## config.mk

```make
export PLATFORM = asap7
export DESIGN_NAME = al_bus_arbiter
export DESIGN_NICKNAME = d
export VERILOG_FILES = /design/src/rtl/al_bus_arbiter.sv
export SDC_FILE = /design/constraint.sdc
export NUM_CORES = 1
export LEC_CHECK = 0
export ABC_AREA = 1
export BUFFER_PORTS_ARGS = -buffer_cell BUFx2_ASAP7_75t_R
export CORE_ASPECT_RATIO = 1.1
export CORE_UTILIZATION = 41
export CORNER = WC
export DETAILED_ROUTE_END_ITERATION = 10
export PLACE_DENSITY_LB_ADDON = 0.2
export SETUP_SLACK_MARGIN = 15.0
export SYNTH_ARGS = -nofsm -noshare
export SYNTH_HDL_FRONTEND = slang
export SYNTH_SLANG_ARGS = --single-unit
```

## constraint.sdc

```tcl
# times in ps, capacitances in fF
create_clock -name clk -period 630 [get_ports clk]
set_clock_uncertainty 15 [all_clocks]
set_input_delay 189 -clock clk [delete_from_list [all_inputs] [get_ports clk]]
set_output_delay 189 -clock clk [all_outputs]
set_load 5 [all_outputs]
```

## src/rtl/al_bus_arbiter.sv

```systemverilog
// Two-master arbiter for the AL register bus: round-robin write grant with bounded hold,
// round-robin read-address arbitration, and an ID FIFO that routes read data back in order.
module al_bus_arbiter #(
  parameter int AL_BUS_WIDTH = 12,
  parameter int MAX_HOLD     = 16,
  parameter int OUTST_LOG2   = 2
) (
  input  logic                    clk,
  input  logic                    rst_n,
  input  logic [AL_BUS_WIDTH-3:0] s0_al_waddr,
  input  logic [31:0]             s0_al_wdata,
  input  logic                    s0_al_wvalid,
  output logic                    s0_al_wready,
  input  logic [AL_BUS_WIDTH-3:0] s0_al_araddr,
  input  logic                    s0_al_arvalid,
  output logic                    s0_al_arready,
  output logic [31:0]             s0_al_rdata,
  output logic                    s0_al_rvalid,
  input  logic                    s0_al_rready,
  input  logic [AL_BUS_WIDTH-3:0] s1_al_waddr,
  input  logic [31:0]             s1_al_wdata,
  input  logic                    s1_al_wvalid,
  output logic                    s1_al_wready,
  input  logic [AL_BUS_WIDTH-3:0] s1_al_araddr,
  input  logic                    s1_al_arvalid,
  output logic                    s1_al_arready,
  output logic [31:0]             s1_al_rdata,
  output logic                    s1_al_rvalid,
  input  logic                    s1_al_rready,
  output logic [AL_BUS_WIDTH-3:0] m_al_waddr,
  output logic [31:0]             m_al_wdata,
  output logic                    m_al_wvalid,
  input  logic                    m_al_wready,
  output logic [AL_BUS_WIDTH-3:0] m_al_araddr,
  output logic                    m_al_arvalid,
  input  logic                    m_al_arready,
  input  logic [31:0]             m_al_rdata,
  input  logic                    m_al_rvalid,
  output logic                    m_al_rready,
  output logic                    rd_orphan,
  output logic [1:0]              o_dbg_wstate
);

  // Handshake rule on every channel: a beat transfers on a clock edge where valid and
  // ready are both high; a master holds valid and its payload stable until that edge.

  localparam int DEPTH = 1 << OUTST_LOG2;
  localparam logic [7:0]            HOLD_MAX = 8'(MAX_HOLD);
  localparam logic [OUTST_LOG2:0]   CNT_ONE  = (OUTST_LOG2+1)'(1);
  localparam logic [OUTST_LOG2:0]   CNT_FULL = (OUTST_LOG2+1)'(DEPTH);
  localparam logic [OUTST_LOG2-1:0] PTR_ONE  = (OUTST_LOG2)'(1);

  typedef enum logic [1:0] {
    W_IDLE = 2'd0,
    W_S0   = 2'd1,
    W_S1   = 2'd2
  } wstate_t;

  wstate_t r_wstate;
  wstate_t w_wnext;
  wstate_t w_oth_state;
  logic    r_wlast;
  logic    w_wlast_next;
  logic [7:0] r_hold_cnt;
  logic [7:0] w_hold_next;
  logic [7:0] w_hold_inc;
  logic    w_cur_v;
  logic    w_oth_v;
  logic    w_cur_id;

  assign w_hold_inc   = r_hold_cnt + 8'd1;
  assign o_dbg_wstate = r_wstate;

  always_ff @(posedge clk or negedge rst_n) begin
    if (!rst_n) begin
      r_wstate   <= W_IDLE;
      r_wlast    <= 1'b1;
      r_hold_cnt <= 8'd0;
    end else begin
      r_wstate   <= w_wnext;
      r_wlast    <= w_wlast_next;
      r_hold_cnt <= w_hold_next;
    end
  end

  always_comb begin
    w_wnext      = r_wstate;
    w_wlast_next = r_wlast;
    w_hold_next  = r_hold_cnt;
    w_cur_v      = 1'b0;
    w_oth_v      = 1'b0;
    w_oth_state  = W_IDLE;
    w_cur_id     = 1'b0;
    m_al_wvalid  = 1'b0;
    m_al_waddr   = s0_al_waddr;
    m_al_wdata   = s0_al_wdata;
    s0_al_wready = 1'b0;
    s1_al_wready = 1'b0;
    case (r_wstate)
      W_S0: begin
        w_cur_v      = s0_al_wvalid;
        w_oth_v      = s1_al_wvalid;
        w_oth_state  = W_S1;
        w_cur_id     = 1'b0;
        m_al_wvalid  = s0_al_wvalid;
        s0_al_wready = m_al_wready;
      end
      W_S1: begin
        w_cur_v      = s1_al_wvalid;
        w_oth_v      = s0_al_wvalid;
        w_oth_state  = W_S0;
        w_cur_id     = 1'b1;
        m_al_wvalid  = s1_al_wvalid;
        m_al_waddr   = s1_al_waddr;
        m_al_wdata   = s1_al_wdata;
        s1_al_wready = m_al_wready;
      end
      default: ;
    endcase

    if (r_wstate == W_IDLE) begin
      if (s0_al_wvalid && s1_al_wvalid) w_wnext = r_wlast ? W_S0 : W_S1;
      else if (s0_al_wvalid)            w_wnext = W_S0;
      else if (s1_al_wvalid)            w_wnext = W_S1;
    end else if (r_wstate != W_S0 && r_wstate != W_S1) begin
      w_wnext = W_IDLE;
    end else if (!w_cur_v) begin
      w_wnext      = w_oth_v ? w_oth_state : W_IDLE;
      w_wlast_next = w_cur_id;
      w_hold_next  = 8'd0;
    end else if (m_al_wready) begin
      // Hold limit reached: yield only if the other master wants the bus.
      if (w_hold_inc == HOLD_MAX) begin
        w_hold_next = 8'd0;
        if (w_oth_v) begin
          w_wnext      = w_oth_state;
          w_wlast_next = w_cur_id;
        end
      end else begin
        w_hold_next = w_hold_inc;
      end
    end
  end

  logic                  r_fifo [DEPTH];
  logic [OUTST_LOG2-1:0] r_wptr;
  logic [OUTST_LOG2-1:0] r_rptr;
  logic [OUTST_LOG2:0]   r_count;
  logic                  r_arlast;
  logic                  r_ar_lock;
  logic                  r_ar_sel_q;
  logic                  r_orphan;
  logic                  w_fifo_empty;
  logic                  w_fifo_full;
  logic                  w_head;
  logic                  w_head_rready;
  logic                  w_pop;
  logic                  w_push;
  logic                  w_ar_pick;
  logic                  w_ar_sel;

  assign w_fifo_empty  = (r_count == '0);
  assign w_head        = r_fifo[r_rptr];
  assign w_head_rready = w_head ? s1_al_rready : s0_al_rready;
  assign w_pop         = m_al_rvalid & ~w_fifo_empty & w_head_rready;
  // A pop in the same cycle frees a slot, so a full FIFO can still take a new read.
  assign w_fifo_full   = (r_count == CNT_FULL) & ~w_pop;

  assign w_ar_pick     = (s0_al_arvalid & s1_al_arvalid) ? ~r_arlast : s1_al_arvalid;
  assign w_ar_sel      = r_ar_lock ? r_ar_sel_q : w_ar_pick;
  assign m_al_arvalid  = (s0_al_arvalid | s1_al_arvalid) & ~w_fifo_full;
  assign m_al_araddr   = w_ar_sel ? s1_al_araddr : s0_al_araddr;
  assign s0_al_arready = m_al_arvalid & m_al_arready & ~w_ar_sel;
  assign s1_al_arready = m_al_arvalid & m_al_arready & w_ar_sel;
  assign w_push        = m_al_arvalid & m_al_arready;

  assign s0_al_rdata   = m_al_rdata;
  assign s1_al_rdata   = m_al_rdata;
  assign s0_al_rvalid  = m_al_rvalid & ~w_fifo_empty & ~w_head;
  assign s1_al_rvalid  = m_al_rvalid & ~w_fifo_empty & w_head;
  assign m_al_rready   = w_fifo_empty | w_head_rready;
  assign rd_orphan     = r_orphan;

  always_ff @(posedge clk or negedge rst_n) begin
    if (!rst_n) begin
      for (int i = 0; i < DEPTH; i++) r_fifo[i] <= 1'b0;
      r_wptr     <= '0;
      r_rptr     <= '0;
      r_count    <= '0;
      r_arlast   <= 1'b1;
      r_ar_lock  <= 1'b0;
      r_ar_sel_q <= 1'b0;
      r_orphan   <= 1'b0;
    end else begin
      r_ar_lock  <= m_al_arvalid & ~m_al_arready;
      r_ar_sel_q <= w_ar_sel;
      r_orphan   <= m_al_rvalid & w_fifo_empty;
      if (w_push) begin
        r_fifo[r_wptr] <= w_ar_sel;
        r_wptr         <= r_wptr + PTR_ONE;
        r_arlast       <= w_ar_sel;
      end
      if (w_pop) r_rptr <= r_rptr + PTR_ONE;
      if (w_push && !w_pop)      r_count <= r_count + CNT_ONE;
      else if (!w_push && w_pop) r_count <= r_count - CNT_ONE;
    end
  end

endmodule

```

Word-level counts from Yosys, hierarchy flattened
Cells that the tools add are included.

Register bits: 26. Bits of input ports: 147. Logic and storage cells: 111. Output and inout port bits: 128.

Mux-type cells: 38. Equality and inequality tests: 13. Bitwise logic cells: 25. $add $sub $neg: 5. Order comparisons: 3. Reductions and logical operators: 13.

Operators with widths (count): 32-bit 2-to-1 mux (1); 8-bit 2-to-1 mux (3); 2-bit 2-to-1 mux (11); 10-bit 2-to-1 mux (2); 1-bit 2-to-1 mux (13); 1-bit AND (12); 4-bit by 1-bit != test with 1-bit output (second input constant) (3); 1-bit NOT (9); 8-bit by 1-bit adder with 8-bit output (second input constant) (1); 8-bit by 5-bit equality test with 1-bit output (second input constant) (1); 2-bit by 1-bit != test with 1-bit output (second input constant) (4); 3-bit >= comparator (second input constant) (2); 3-bit 2-to-1 mux (2); 2-bit NOT with 3-bit output (2); 1-bit logical AND (5); 5-bit AND reduction (1); 2-bit by 1-bit adder with 2-bit output (second input constant) (2); 4-bit bitwise mux (1); 4-bit by 3-bit != test with 1-bit output (second input constant) (1); 1-bit case mux with 2 select lines (2); 2-bit case mux with 2 select lines (1); 4-bit AND reduction (1); 3-bit by 1-bit adder with 3-bit output (second input constant) (1); 3-bit equality test (second input constant) (1); 13 further kinds (15).

Longest topological paths before layout
Gate-level depths: netlist (run 1).

Depth in word-level cells: 15. Depth in mapped cells: 12.

Worst setup path before layout (run 1)
No wires, ideal clock.

Kind: reg2out. From: register r_count[0]. To: output port s1_al_arready. Data required time: 426.0 ps. Cell stages (with the launch flop): 11. Arrival: 475.7 ps. Slack: -49.7 ps. Path buffers: 0. Cell sequence: DFFASRHQNx1 > NAND2x2 > INVx2 > NAND2x1 > AND2x2 > OAI21x1 > AOI21x1 > NAND2x2 > INVx6 > NAND2x1 > INVx1.

Cells in the longest elaborated chain, start to end: 10. Elaborated cells between the ends (all ways): 11.

RTL lines: start: declaration (line 148) `logic [OUTST_LOG2:0] r_count;`; start signal: assignment (line 204) `if (w_push && !w_pop) r_count <= r_count + CNT_ONE;`; start signal: assignment (line 205) `else if (!w_push && w_pop) r_count <= r_count - CNT_ONE;`; 3-bit logical NOT (line 162) `assign w_fifo_empty = (r_count == '0);`; 1-bit NOT (line 165) `assign w_pop = m_al_rvalid & ~w_fifo_empty & w_head_rready;`; 1-bit AND (2 in series) (line 165); 1-bit NOT (line 167) `assign w_fifo_full = (r_count == CNT_FULL) & ~w_pop;`; 1-bit AND (*) (line 167); 1-bit NOT (*) (line 171) `assign m_al_arvalid = (s0_al_arvalid | s1_al_arvalid) & ~w_fifo_full;`; 1-bit AND (*) (line 171); net m_al_arvalid (line 35) `output logic m_al_arvalid,`; 1-bit AND (*) (2 in series) (line 174) `assign s1_al_arready = m_al_arvalid & m_al_arready & w_ar_sel;`; end: declaration (line 26) `output logic s1_al_arready,`.

Mark *: on every way through the listed nets, which the timed path passes. The rest lies on a longest branch.

Worst setup path in the final report (run 1)
From: register r_rptr[1]. To: output port s1_al_arready.

Cells in the longest elaborated chain, start to end: 12.

RTL lines: start: declaration (line 147) `logic [OUTST_LOG2-1:0] r_rptr;`; start signal: assignment (line 203) `if (w_pop) r_rptr <= r_rptr + PTR_ONE;`; 2-bit NOT with 3-bit output (not written as such) (line 163) `assign w_head = r_fifo[r_rptr];`; 1-bit binary-select mux with 2-bit select (line 163); 1-bit 2-to-1 mux (not written as such) (2 in series) (line 163); 1-bit 2-to-1 mux (line 164) `assign w_head_rready = w_head ? s1_al_rready : s0_al_rready;`; 1-bit AND (line 165); 1-bit NOT (line 167); 1-bit AND (line 167); 1-bit NOT (line 171); 1-bit AND (line 171); 1-bit AND (2 in series) (line 174).

No other way between the ends. The select of a mux whose other input is x is not followed.

==> impl_metrics.env, run 1 <==
export IMPL_worst_pin_slew_ps=181.8
export IMPL_hold_depth=1
export IMPL_yosysWarnings=1
export IMPL_io_pins=275
export IMPL_hold_viol=0
export IMPL_cp_data_arrival_time_ps=478
export IMPL_min_from="r_wlast$_DFFE_PN1P_"
export IMPL_whs_endpoint="r_wlast$_DFFE_PN1P_"
export IMPL_critPathLaunchType="flop"
export IMPL_postCtsHoldBufs=0
export IMPL_final_area_um2=59.03
export IMPL_fmax_mhz=1467
export IMPL_grt_max_degree=47
export IMPL_drc=0
export IMPL_die_y_um=12.43
export IMPL_cts_buffers=3
export IMPL_antenna_left=0
export IMPL_cts_sinks=26
export IMPL_synth_avg_cell_area_um2=0.1073
export IMPL_cts_tree="built"
export IMPL_cap_violations=0
export IMPL_finalSetupViolCount=13
export IMPL_fin_crit_sh_pct=108.2
export IMPL_ys_types=33
export IMPL_cts_root_buffer="BUFx2"
export IMPL_required_ps=426
export IMPL_failed_checks="setup timing"
export IMPL_grt_use_total_pct=9.028
export IMPL_place_congestion=0.5549
export IMPL_clock_path_buffers=2
export IMPL_pre_cts_ws_ps=-35.79
export IMPL_r2r_slack_ps=97
export IMPL_synth_seq_area_share_pct=24.29
export IMPL_overflow=0
export IMPL_wl_per_cell_um=1.796
export IMPL_use_m4_pct=3.687
export IMPL_worstRegToRegCells=10
export IMPL_htreeDepth=1
export IMPL_dieArea_um2=142.8
export IMPL_rows=38
export IMPL_place_inst=595
export IMPL_routed_wl_um=1146
export IMPL_dpl_instance_area_um2=52.59
export IMPL_rr_startpoint="o_dbg_wstate[0]$_DFFE_PN0P_"
export IMPL_path_class="reg -> out"
export IMPL_first_pass_iters=2
export IMPL_synth_top_flop_cell="DFFASRHQNx1"
export IMPL_layout_cells_non_filler=638
export IMPL_synth_area_um2=40.58
export IMPL_p_leak_nw=698.8
export IMPL_grt_pass1_vias=3752
export IMPL_finalSetupTns_ps=-178.6
export IMPL_finalCriticalPeriod_ps=681.6
export IMPL_syn_inst=378
export IMPL_insertion_delay_ps=78
export IMPL_vias_per_cell=6.103
export IMPL_hold_class="reg -> reg"
export IMPL_power_total_mw=0.4638
export IMPL_async_reset_ff_share_pct=100.0
export IMPL_drv_slew=0
export IMPL_outcome="complete, but fails checks"
export IMPL_layout_drive_gt1_share_pct=54.27
export IMPL_end_kind="output port"
export IMPL_timing_rr_end="r_hold_cnt[4]$_DFFE_PN0P_"
export IMPL_synth_seq_cells=26
export IMPL_grt_pass1_wl_um=1730
export IMPL_start_util_pct=41.85
export IMPL_route_vias_total=3894
export IMPL_critPathMaxFanout=3
export IMPL_m3_usage_pct=17.51
export IMPL_rsz0062_at_grt="true"
export IMPL_timing_final_ws_setup_ps=-51.58
export IMPL_grt_busiest_layer="M2"
export IMPL_grt_use_m2_pct=18.92
export IMPL_die_x_um=11.49
export IMPL_p_per_area_nw_per_um2=7857
export IMPL_place_hpwl_um=866
export IMPL_port_buffers=178
export IMPL_clk_pin_slew_ps=72
export IMPL_critPathLaunch="r_rptr[1]$_DFFE_PN0P_"
export IMPL_fin_nets=710
export IMPL_coreArea_um2=96.96
export IMPL_antennaDiodeCount=0
export IMPL_max_slew_margin_pct=43.18
export IMPL_ir_drop_mv=2.976
export IMPL_drtIter0Drc=85
export IMPL_area_growth_pct=45.49
[worst max-delay path: stages, from the launching register on]
cell and delay (ps):
DFFASRHQNx1 118, BUFx3 41, NAND2x1 16, NAND2x1 27, AOI21x1 24, OAI21x1 29
AOI21x1 29, NAND2x2 38, INVx6 17, NAND2x2 18, INVx3 12, BUFx6f 28
[layer usage]
metal / up-vias / wire length, µm / share of wire [%]
M1: 1530 / - / -
M2: 1938 / 393 / 34
M3: 270 / 508 / 44
M4: 109 / 155 / 14
M5: 47 / 78 / 6.8
M6: 0 / 10 / 0.87
M7: - / 0 / 0
[repair_timing]
item                       4_1_cts  5_1_grt
resized for setup               67       52
cloned                           4        4
pin swaps                       23       14
setup buffers                   13       19
setup endpoints to repair       58       59
hold endpoints to repair         0        0
[through the flow]
stage / hold WS, ps / util [%]
final: 65.46 / 60.89
after global routing: 71.14 / 60.89
after CTS: 66.12 / 57.70
after detailed placement: 67.51 / 54.24
after global placement: 68.45 / 54.24
after floorplan: 64.88 / -
[worst max path at each step]
stage	to	slack [ps]	cells after the start
after global routing	s1_al_arready	-74	11
after CTS	s1_al_arready	-51	11
after global placement	m_al_araddr[5]	-31	7
after detailed placement	m_al_araddr[2]	-36	7
final	s1_al_arready	-52	11
after floorplan	s1_al_arready	-43	10
[cell usage in the layout (no fill, tap or decap), types with 4 or more instances in the layout]
| cell type | netlist | final |
|---|---|---|
| AO21x2 | 0 | 9 |
| BUFx3 | 1 | 46 |
| AND3x1 | 52 | 52 |
| XOR2x2 | 7 | 7 |
| NOR2x1 | 17 | 16 |
| AND2x2 | 17 | 17 |
| OR3x1 | 4 | 4 |
| AOI21x1 | 12 | 12 |
| OAI21x1 | 12 | 12 |
| BUFx12f | 0 | 5 |
| BUFx6f | 1 | 16 |
| TIEHIx1 | 1 | 26 |
| INVx2 | 4 | 6 |
| INVx1 | 33 | 28 |
| DFFASRHQNx1 | 26 | 26 |
| NAND2x2 | 7 | 9 |
| OA21x2 | 6 | 6 |
| BUFx2 | 79 | 163 |
| NAND2x1 | 19 | 17 |
| AO21x1 | 61 | 53 |
[cells in the mapped netlist, types with 2 or more instances]
cell type,n,share of area (%)
AND2x2,17,3.7
AND3x1,52,11
AO21x1,61,13
AO22x1,2,0.65
AOI211x1,2,0.86
AOI21x1,12,3.4
AOI22x1,2,0.72
BUFx2,79,14
DFFASRHQNx1,26,24
INVx1,33,3.6
INVx2,4,0.57
NAND2x1,19,4.1
NAND2x2,7,2.5
NOR2x1,17,3.7
NOR2x2,2,0.72
OA21x2,6,1.5
OAI21x1,12,3.4
OR3x1,4,0.86
XOR2x2,7,2.8
[flip-flops by register name (all words and copies together) (netlist names)]
register	count
o_dbg_wstate	2
r_ar_lock	1
r_ar_sel_q	1
r_arlast	1
r_count	3
r_fifo	4
r_hold_cnt	8
r_rptr	2
r_wlast	1
r_wptr	2
rd_orphan	1
[power by group]
| part | internal (mW) | leakage [nW] | total (mW) | switching (mW) |
|---|---|---|---|---|
| clock | 0.00804 | 6.13 | 0.0198 | 0.0117 |
| combinational | 0.173 | 636 | 0.378 | 0.204 |
| sequential | 0.0538 | 57.1 | 0.0658 | 0.0119 |
| total | 0.235 | 699 | 0.464 | 0.228 |
[cell families after synthesis]
group	after synthesis	share of synthesized area, %
xor gates and xnor gates	7	2.767
other	1	0.1078
and+or+nand+nor	123	28.28
DFF	26	24.29
buffers and inverters	120	19.40
AOI/OAI and AO/OA	101	25.15
[area by class of cell]
type / count / area, µm²
clock buffer: 4 / 0.3937
fill: 509 / 37.92
inverter: 39 / 2.114
multi-input combinational: 232 / 23.20
sequential: 26 / 9.856
tap: 76 / 2.216
tie: 26 / 1.137
timing repair buffer: 230 / 19.76
timing repair inverter: 5 / 0.3645
Power figures use the tool's default switching activity.
==> inputs of run 2 (changes only) <==
- ABC_AREA: 1 -> default
- CORE_ASPECT_RATIO: 1.1 -> 1.4
==> impl_metrics.env, run 2 <==
export IMPL_fin_nets=679
export IMPL_place_congestion=0.5447
export IMPL_rows=43
export IMPL_pre_cts_ws_ps=-6.635
export IMPL_grt_pass1_vias=3682
export IMPL_drtIter0Drc=64
export IMPL_wl_per_cell_um=1.880
export IMPL_required_ps=426
export IMPL_cts_buffers=3
export IMPL_io_pins=275
export IMPL_finalSetupViolCount=4
export IMPL_critPathLaunch="r_rptr[1]$_DFFE_PN0P_"
export IMPL_synth_top_flop_cell="DFFASRHQNx1"
export IMPL_holdWs_ps=70.63
export IMPL_die_y_um=13.74
export IMPL_dieArea_um2=142.8
export IMPL_fmax_mhz=1532
export IMPL_place_inst=594
export IMPL_coreArea_um2=96.55
export IMPL_antennaDiodeCount=0
export IMPL_die_x_um=10.39
export IMPL_dpl_instance_area_um2=52.20
export IMPL_crit_end="s1_al_arready"
export IMPL_area_growth_pct=38.92
export IMPL_worst_pin_slew_ps=184.7
export IMPL_start_util_pct=41.83
export IMPL_hold_class="reg -> reg"
export IMPL_p_per_area_nw_per_um2=8130
export IMPL_postCtsHoldBufs=0
export IMPL_synth_seq_area_share_pct=24.40
export IMPL_syn_inst=374
export IMPL_cp_data_arrival_time_ps=449
export IMPL_finalSetupTns_ps=-60.12
export IMPL_p_leak_nw=628.9
export IMPL_layout_cells_non_filler=616
export IMPL_synth_area_leaders="DFFASRHQNx1 (24%), BUFx2 (16%), AO21x1 (14%), AND3x1 (13%), AND2x2 (3.9%)"
export IMPL_cap_violations=0
export IMPL_cts_sinks=26
export IMPL_drc=0
export IMPL_synth_top_cell_area_share_pct=24.40
export IMPL_regMostFlops="r_hold_cnt"
export IMPL_hold_viol=0
export IMPL_path_class="reg -> out"
export IMPL_yosys_top_cells_count="BUFx2 (88), AO21x1 (65), AND3x1 (59)"
export IMPL_first_pass_iters=3
export IMPL_synth_avg_cell_area_um2=0.1080
export IMPL_clock_path_buffers=2
export IMPL_insertion_delay_ps=78
export IMPL_power_total_mw=0.4561
export IMPL_synth_seq_cells=26
export IMPL_ys_types=34
export IMPL_r2r_slack_ps=122
export IMPL_rsz0062_at_grt="true"
export IMPL_antenna_left=0
export IMPL_largest_register_ffs=8
export IMPL_failed_checks="setup timing"
export IMPL_critPathMaxFanout=5
export IMPL_synth_area_leader_cell="DFFASRHQNx1"
export IMPL_route_vias_total=3893
export IMPL_routed_wl_um=1158
export IMPL_outcome="complete, but fails checks"
export IMPL_yosysWarnings=1
export IMPL_grt_pass1_wl_um=1743
export IMPL_place_hpwl_um=917.5
export IMPL_reg_top3="r_hold_cnt x8, r_fifo x4, r_count x3"
export IMPL_grt_use_total_pct=9.162
export IMPL_timing_rr_end="o_dbg_wstate[1]$_DFFE_PN0P_"
export IMPL_layout_drive_gt1_share_pct=53.21
export IMPL_max_slew_margin_pct=42.29
export IMPL_layout_common_cells="BUFx2 (175), AO21x1 (65), AND3x1 (57)"
export IMPL_end_kind="output port"
export IMPL_final_area_um2=56.10
export IMPL_port_buffers=178
export IMPL_timing_final_ws_setup_ps=-22.61
export IMPL_cts_tree="built"
export IMPL_rr_startpoint="r_hold_cnt[0]$_DFFE_PN0P_"
export IMPL_htreeDepth=1
export IMPL_clk_pin_slew_ps=38
export IMPL_yosysMostFrequentCell="BUFx2"
export IMPL_cts_root_buffer="BUFx4"
export IMPL_post_route_util_pct=58.11
export IMPL_layout_commonest_cell="BUFx2"
export IMPL_synth_area_um2=40.39
export IMPL_drv_slew=0
export IMPL_overflow=0
export IMPL_grt_max_degree=48
export IMPL_worstRegToRegCells=6
export IMPL_critPathLaunchType="flop"
export IMPL_ir_drop_mv=2.809
export IMPL_fin_crit_sh_pct=103.6
export IMPL_async_reset_ff_share_pct=100.0
export IMPL_finalCriticalPeriod_ps=652.6
export IMPL_vias_per_cell=6.320
## run 2: critical path, cell delays in order (launching register included)
cell	delay (ps)
DFFASRHQNx1	116
BUFx3	49
OA211x2	54
AO211x2	41
AO31x2	39
AND3x4	42
BUFx6f	30
## run 2: metal layers
metal | part of all wire (%) | track usage (%) | wire, µm
M4 | 12 | 3.377 | 144
M2 | 32 | 18.07 | 367
M5 | 7.4 | 4.755 | 86
M6 | 0.52 | 0.5804 | 6
M3 | 48 | 18.29 | 553
M7 | 0 | 0 | 0
## run 2: kinds of logic after synthesis
| group | after synthesis | share of synthesized area (%) |
|---|---|---|
| AO/OA/AOI/OAI | 107 | 27.36 |
| other | 1 | 0.1083 |
| buffers and inverters | 117 | 19.49 |
| AND/OR/NAND/NOR | 115 | 25.45 |
| XOR/XNOR | 8 | 3.177 |
| flip-flops | 26 | 24.40 |
## run 2: power breakdown
group / internal, mW / switching [mW]
clock: 0.00679 / 0.0107
sequential: 0.0538 / 0.0138
combinational: 0.174 / 0.197
total: 0.234 / 0.221
## run 2: layout make-up
type	instances	area, µm²
clock buffers	3	0.3062
fillers	575	40.44
inverters	27	1.298
multi-input cells	230	23.26
flip-flops and latches	26	9.856
well taps	86	2.508
tie cells	26	1.137
repair buffers	218	17.74
## run 2: how the worst min path moves through the flow
| stage | from | end | slack [ps] | cells after the start |
|---|---|---|---|---|
| after floorplan | r_arlast$_DFFE_PN1P_ | r_arlast$_DFFE_PN1P_ | 67 | 1 |
| after global placement | r_arlast$_DFFE_PN1P_ | r_arlast$_DFFE_PN1P_ | 72 | 1 |
| after detailed placement | r_arlast$_DFFE_PN1P_ | r_arlast$_DFFE_PN1P_ | 72 | 1 |
| after CTS | r_arlast$_DFFE_PN1P_ | r_arlast$_DFFE_PN1P_ | 71 | 1 |
| after global routing | r_arlast$_DFFE_PN1P_ | r_arlast$_DFFE_PN1P_ | 75 | 1 |
| final | r_arlast$_DFFE_PN1P_ | r_arlast$_DFFE_PN1P_ | 71 | 1 |
## run 2: timing repair
action / in CTS / in global routing
setup buffers: 5 / 7
setup endpoints to repair: 55 / 55
pin swaps: 11 / 7
gates cloned: 2 / 5
resized for setup: 42 / 31
hold endpoints to repair: 0 / 0
==> inputs of run 3 (changes only) <==
--- a/config.mk
+++ b/config.mk
@@ -8,4 +8,5 @@
 export BUFFER_PORTS_ARGS = -buffer_cell BUFx2_ASAP7_75t_R
 export CORE_ASPECT_RATIO = 1.4
+export CORE_MARGIN = 2
 export CORE_UTILIZATION = 41
 export CORNER = WC
--- a/constraint.sdc
+++ b/constraint.sdc
@@ -4,3 +4,3 @@
 set_input_delay 189 -clock clk [delete_from_list [all_inputs] [get_ports clk]]
 set_output_delay 189 -clock clk [all_outputs]
-set_load 5 [all_outputs]
+set_load 2 [all_outputs]
==> impl_metrics.env, run 3 (same netlist as run 2, synthesis figures left out) <==
export IMPL_vias_per_cell=6.399
export IMPL_place_congestion=0.5541
export IMPL_failed_checks="setup timing"
export IMPL_start_util_pct=42.83
export IMPL_layout_common_cells="BUFx2 (182), AO21x1 (65), AND3x1 (58)"
export IMPL_dpl_instance_area_um2=51.45
export IMPL_reg_top3="r_hold_cnt x8, r_fifo x4, r_count x3"
export IMPL_required_ps=426
export IMPL_area_growth_pct=35.27
export IMPL_rsz0062_at_grt="true"
export IMPL_regMostFlops="r_hold_cnt"
export IMPL_critPathLaunchType="flop"
export IMPL_htreeDepth=1
export IMPL_routed_wl_um=1318
export IMPL_clock_path_buffers=2
export IMPL_timing_final_ws_setup_ps=-10.74
export IMPL_fin_nets=671
export IMPL_fmax_mhz=1561
export IMPL_grt_pass1_vias=3671
export IMPL_path_class="reg -> out"
export IMPL_ir_drop_mv=1.719
export IMPL_final_area_um2=54.63
export IMPL_insertion_delay_ps=79
export IMPL_finalSetupViolCount=3
export IMPL_grt_use_total_pct=7.681
export IMPL_worst_pin_slew_ps=185.7
export IMPL_end_kind="output port"
export IMPL_clk_pin_slew_ps=42
export IMPL_holdWs_ps=71.83
export IMPL_cts_tree="built"
export IMPL_outcome="complete, but fails checks"
export IMPL_cts_buffers=3
export IMPL_finalCriticalPeriod_ps=640.7
export IMPL_place_inst=586
export IMPL_critPathMaxFanout=4
export IMPL_grt_pass1_wl_um=1960
export IMPL_layout_cells_non_filler=607
export IMPL_route_vias_total=3884
export IMPL_cp_data_arrival_time_ps=437
export IMPL_cap_violations=0
export IMPL_antenna_left=0
export IMPL_fin_crit_sh_pct=101.7
export IMPL_overflow=0
export IMPL_antennaDiodeCount=0
export IMPL_io_pins=275
export IMPL_hold_viol=0
export IMPL_cts_root_buffer="BUFx4"
export IMPL_first_pass_iters=4
export IMPL_port_buffers=178
export IMPL_die_y_um=15.74
export IMPL_die_x_um=12.39
export IMPL_place_hpwl_um=1108
export IMPL_layout_drive_gt1_share_pct=52.20
export IMPL_layout_commonest_cell="BUFx2"
export IMPL_cts_sinks=26
export IMPL_drc=0
export IMPL_grt_max_degree=33
export IMPL_hold_class="reg -> reg"
export IMPL_drv_slew=0
export IMPL_p_per_area_nw_per_um2=7150
export IMPL_rows=42
export IMPL_dieArea_um2=195.0
export IMPL_largest_register_ffs=8
export IMPL_drtIter0Drc=62
export IMPL_coreArea_um2=94.30
export IMPL_wl_per_cell_um=2.171
export IMPL_max_slew_margin_pct=41.96
export IMPL_p_leak_nw=596.3
## run 3: changes by cell type in the layout (fill, tap and decap cells not counted), moves of 2 or more
cell | previous run | this run
BUFx4 | 5 | 3
BUFx6f | 8 | 3
BUFx2 | 175 | 182
AND2x2 | 12 | 8
BUFx10 | 3 | 0
AND2x4 | 7 | 11
BUFx3 | 27 | 22
AND3x4 | 2 | 0
## run 3: final cells by class
cell class	count	area, µm²
clock buffers	4	0.4811
fillers	541	39.67
inverters	27	1.283
multi-input cells	230	23.30
flip-flops and latches	26	9.856
well taps	84	2.449
tie cells	26	1.137
repair buffers	210	16.13
## run 3: path summary, 6_finish.rpt
check	startpoint	end	slack, ps	depth (start not counted)
max	r_fifo[2]$_DFFE_PN0P_	s0_al_arready	-11	6
min	r_arlast$_DFFE_PN1P_	r_arlast$_DFFE_PN1P_	72	1
max reg2reg	r_hold_cnt[0]$_DFFE_PN0P_	o_dbg_wstate[1]$_DFFE_PN0P_	115	6
min reg2reg	r_arlast$_DFFE_PN1P_	r_arlast$_DFFE_PN1P_	72	1
max in group asynchronous	rst_n	r_arlast$_DFFE_PN1P_	390	1
min in group asynchronous	rst_n	r_hold_cnt[6]$_DFFE_PN0P_	116	1
## run 3: worst max-delay path: stages, from the launching register on
cell and delay, ps:
DFFASRHQNx1 112, NAND2x1 41, OA211x2 50, AO211x2 39, AO31x2 40, AND3x1 44
BUFx3 32
## run 3: power by group
group          switching [mW]  leakage (nW)  internal, mW
registers              0.0140          59.2        0.0538
logic                   0.144           529         0.156
clock network          0.0116          8.25        0.0109
## run 3: per-layer routing
metal,vias up,global-route usage [%],part of all wire [%],wire [µm]
M3,301,14.19,41,539
M1,1479,-,-,-
M5,36,3.538,8.0,105
M4,129,4.887,18,237
M2,1939,14.93,32,425
M7,-,0,0,0
M6,0,0.6752,0.76,10
## run 3: through the flow
stage	setup TNS, ps	power, mW	util (%)	setup slack [ps]
after global routing	-56.74	0.4085	57.93	-23.11
final	-20.75	0.3906	57.93	-10.74
after detailed placement	-38.71	0.3456	54.56	-9.336
after global placement	-10.92	0.3432	54.56	-8.359
after floorplan	0	0.2811	-	21.14
after CTS	-32.79	0.3869	57.27	-16.50
## run 3: timing repair
| action | 4_1_cts | 5_1_grt |
|---|---|---|
| gates cloned | 1 | 0 |
| setup buffers | 12 | 4 |
| setup endpoints to repair | 47 | 34 |
| gates resized for setup | 37 | 9 |
| pin swaps | 12 | 12 |
| hold buffers | 0 | 0 |
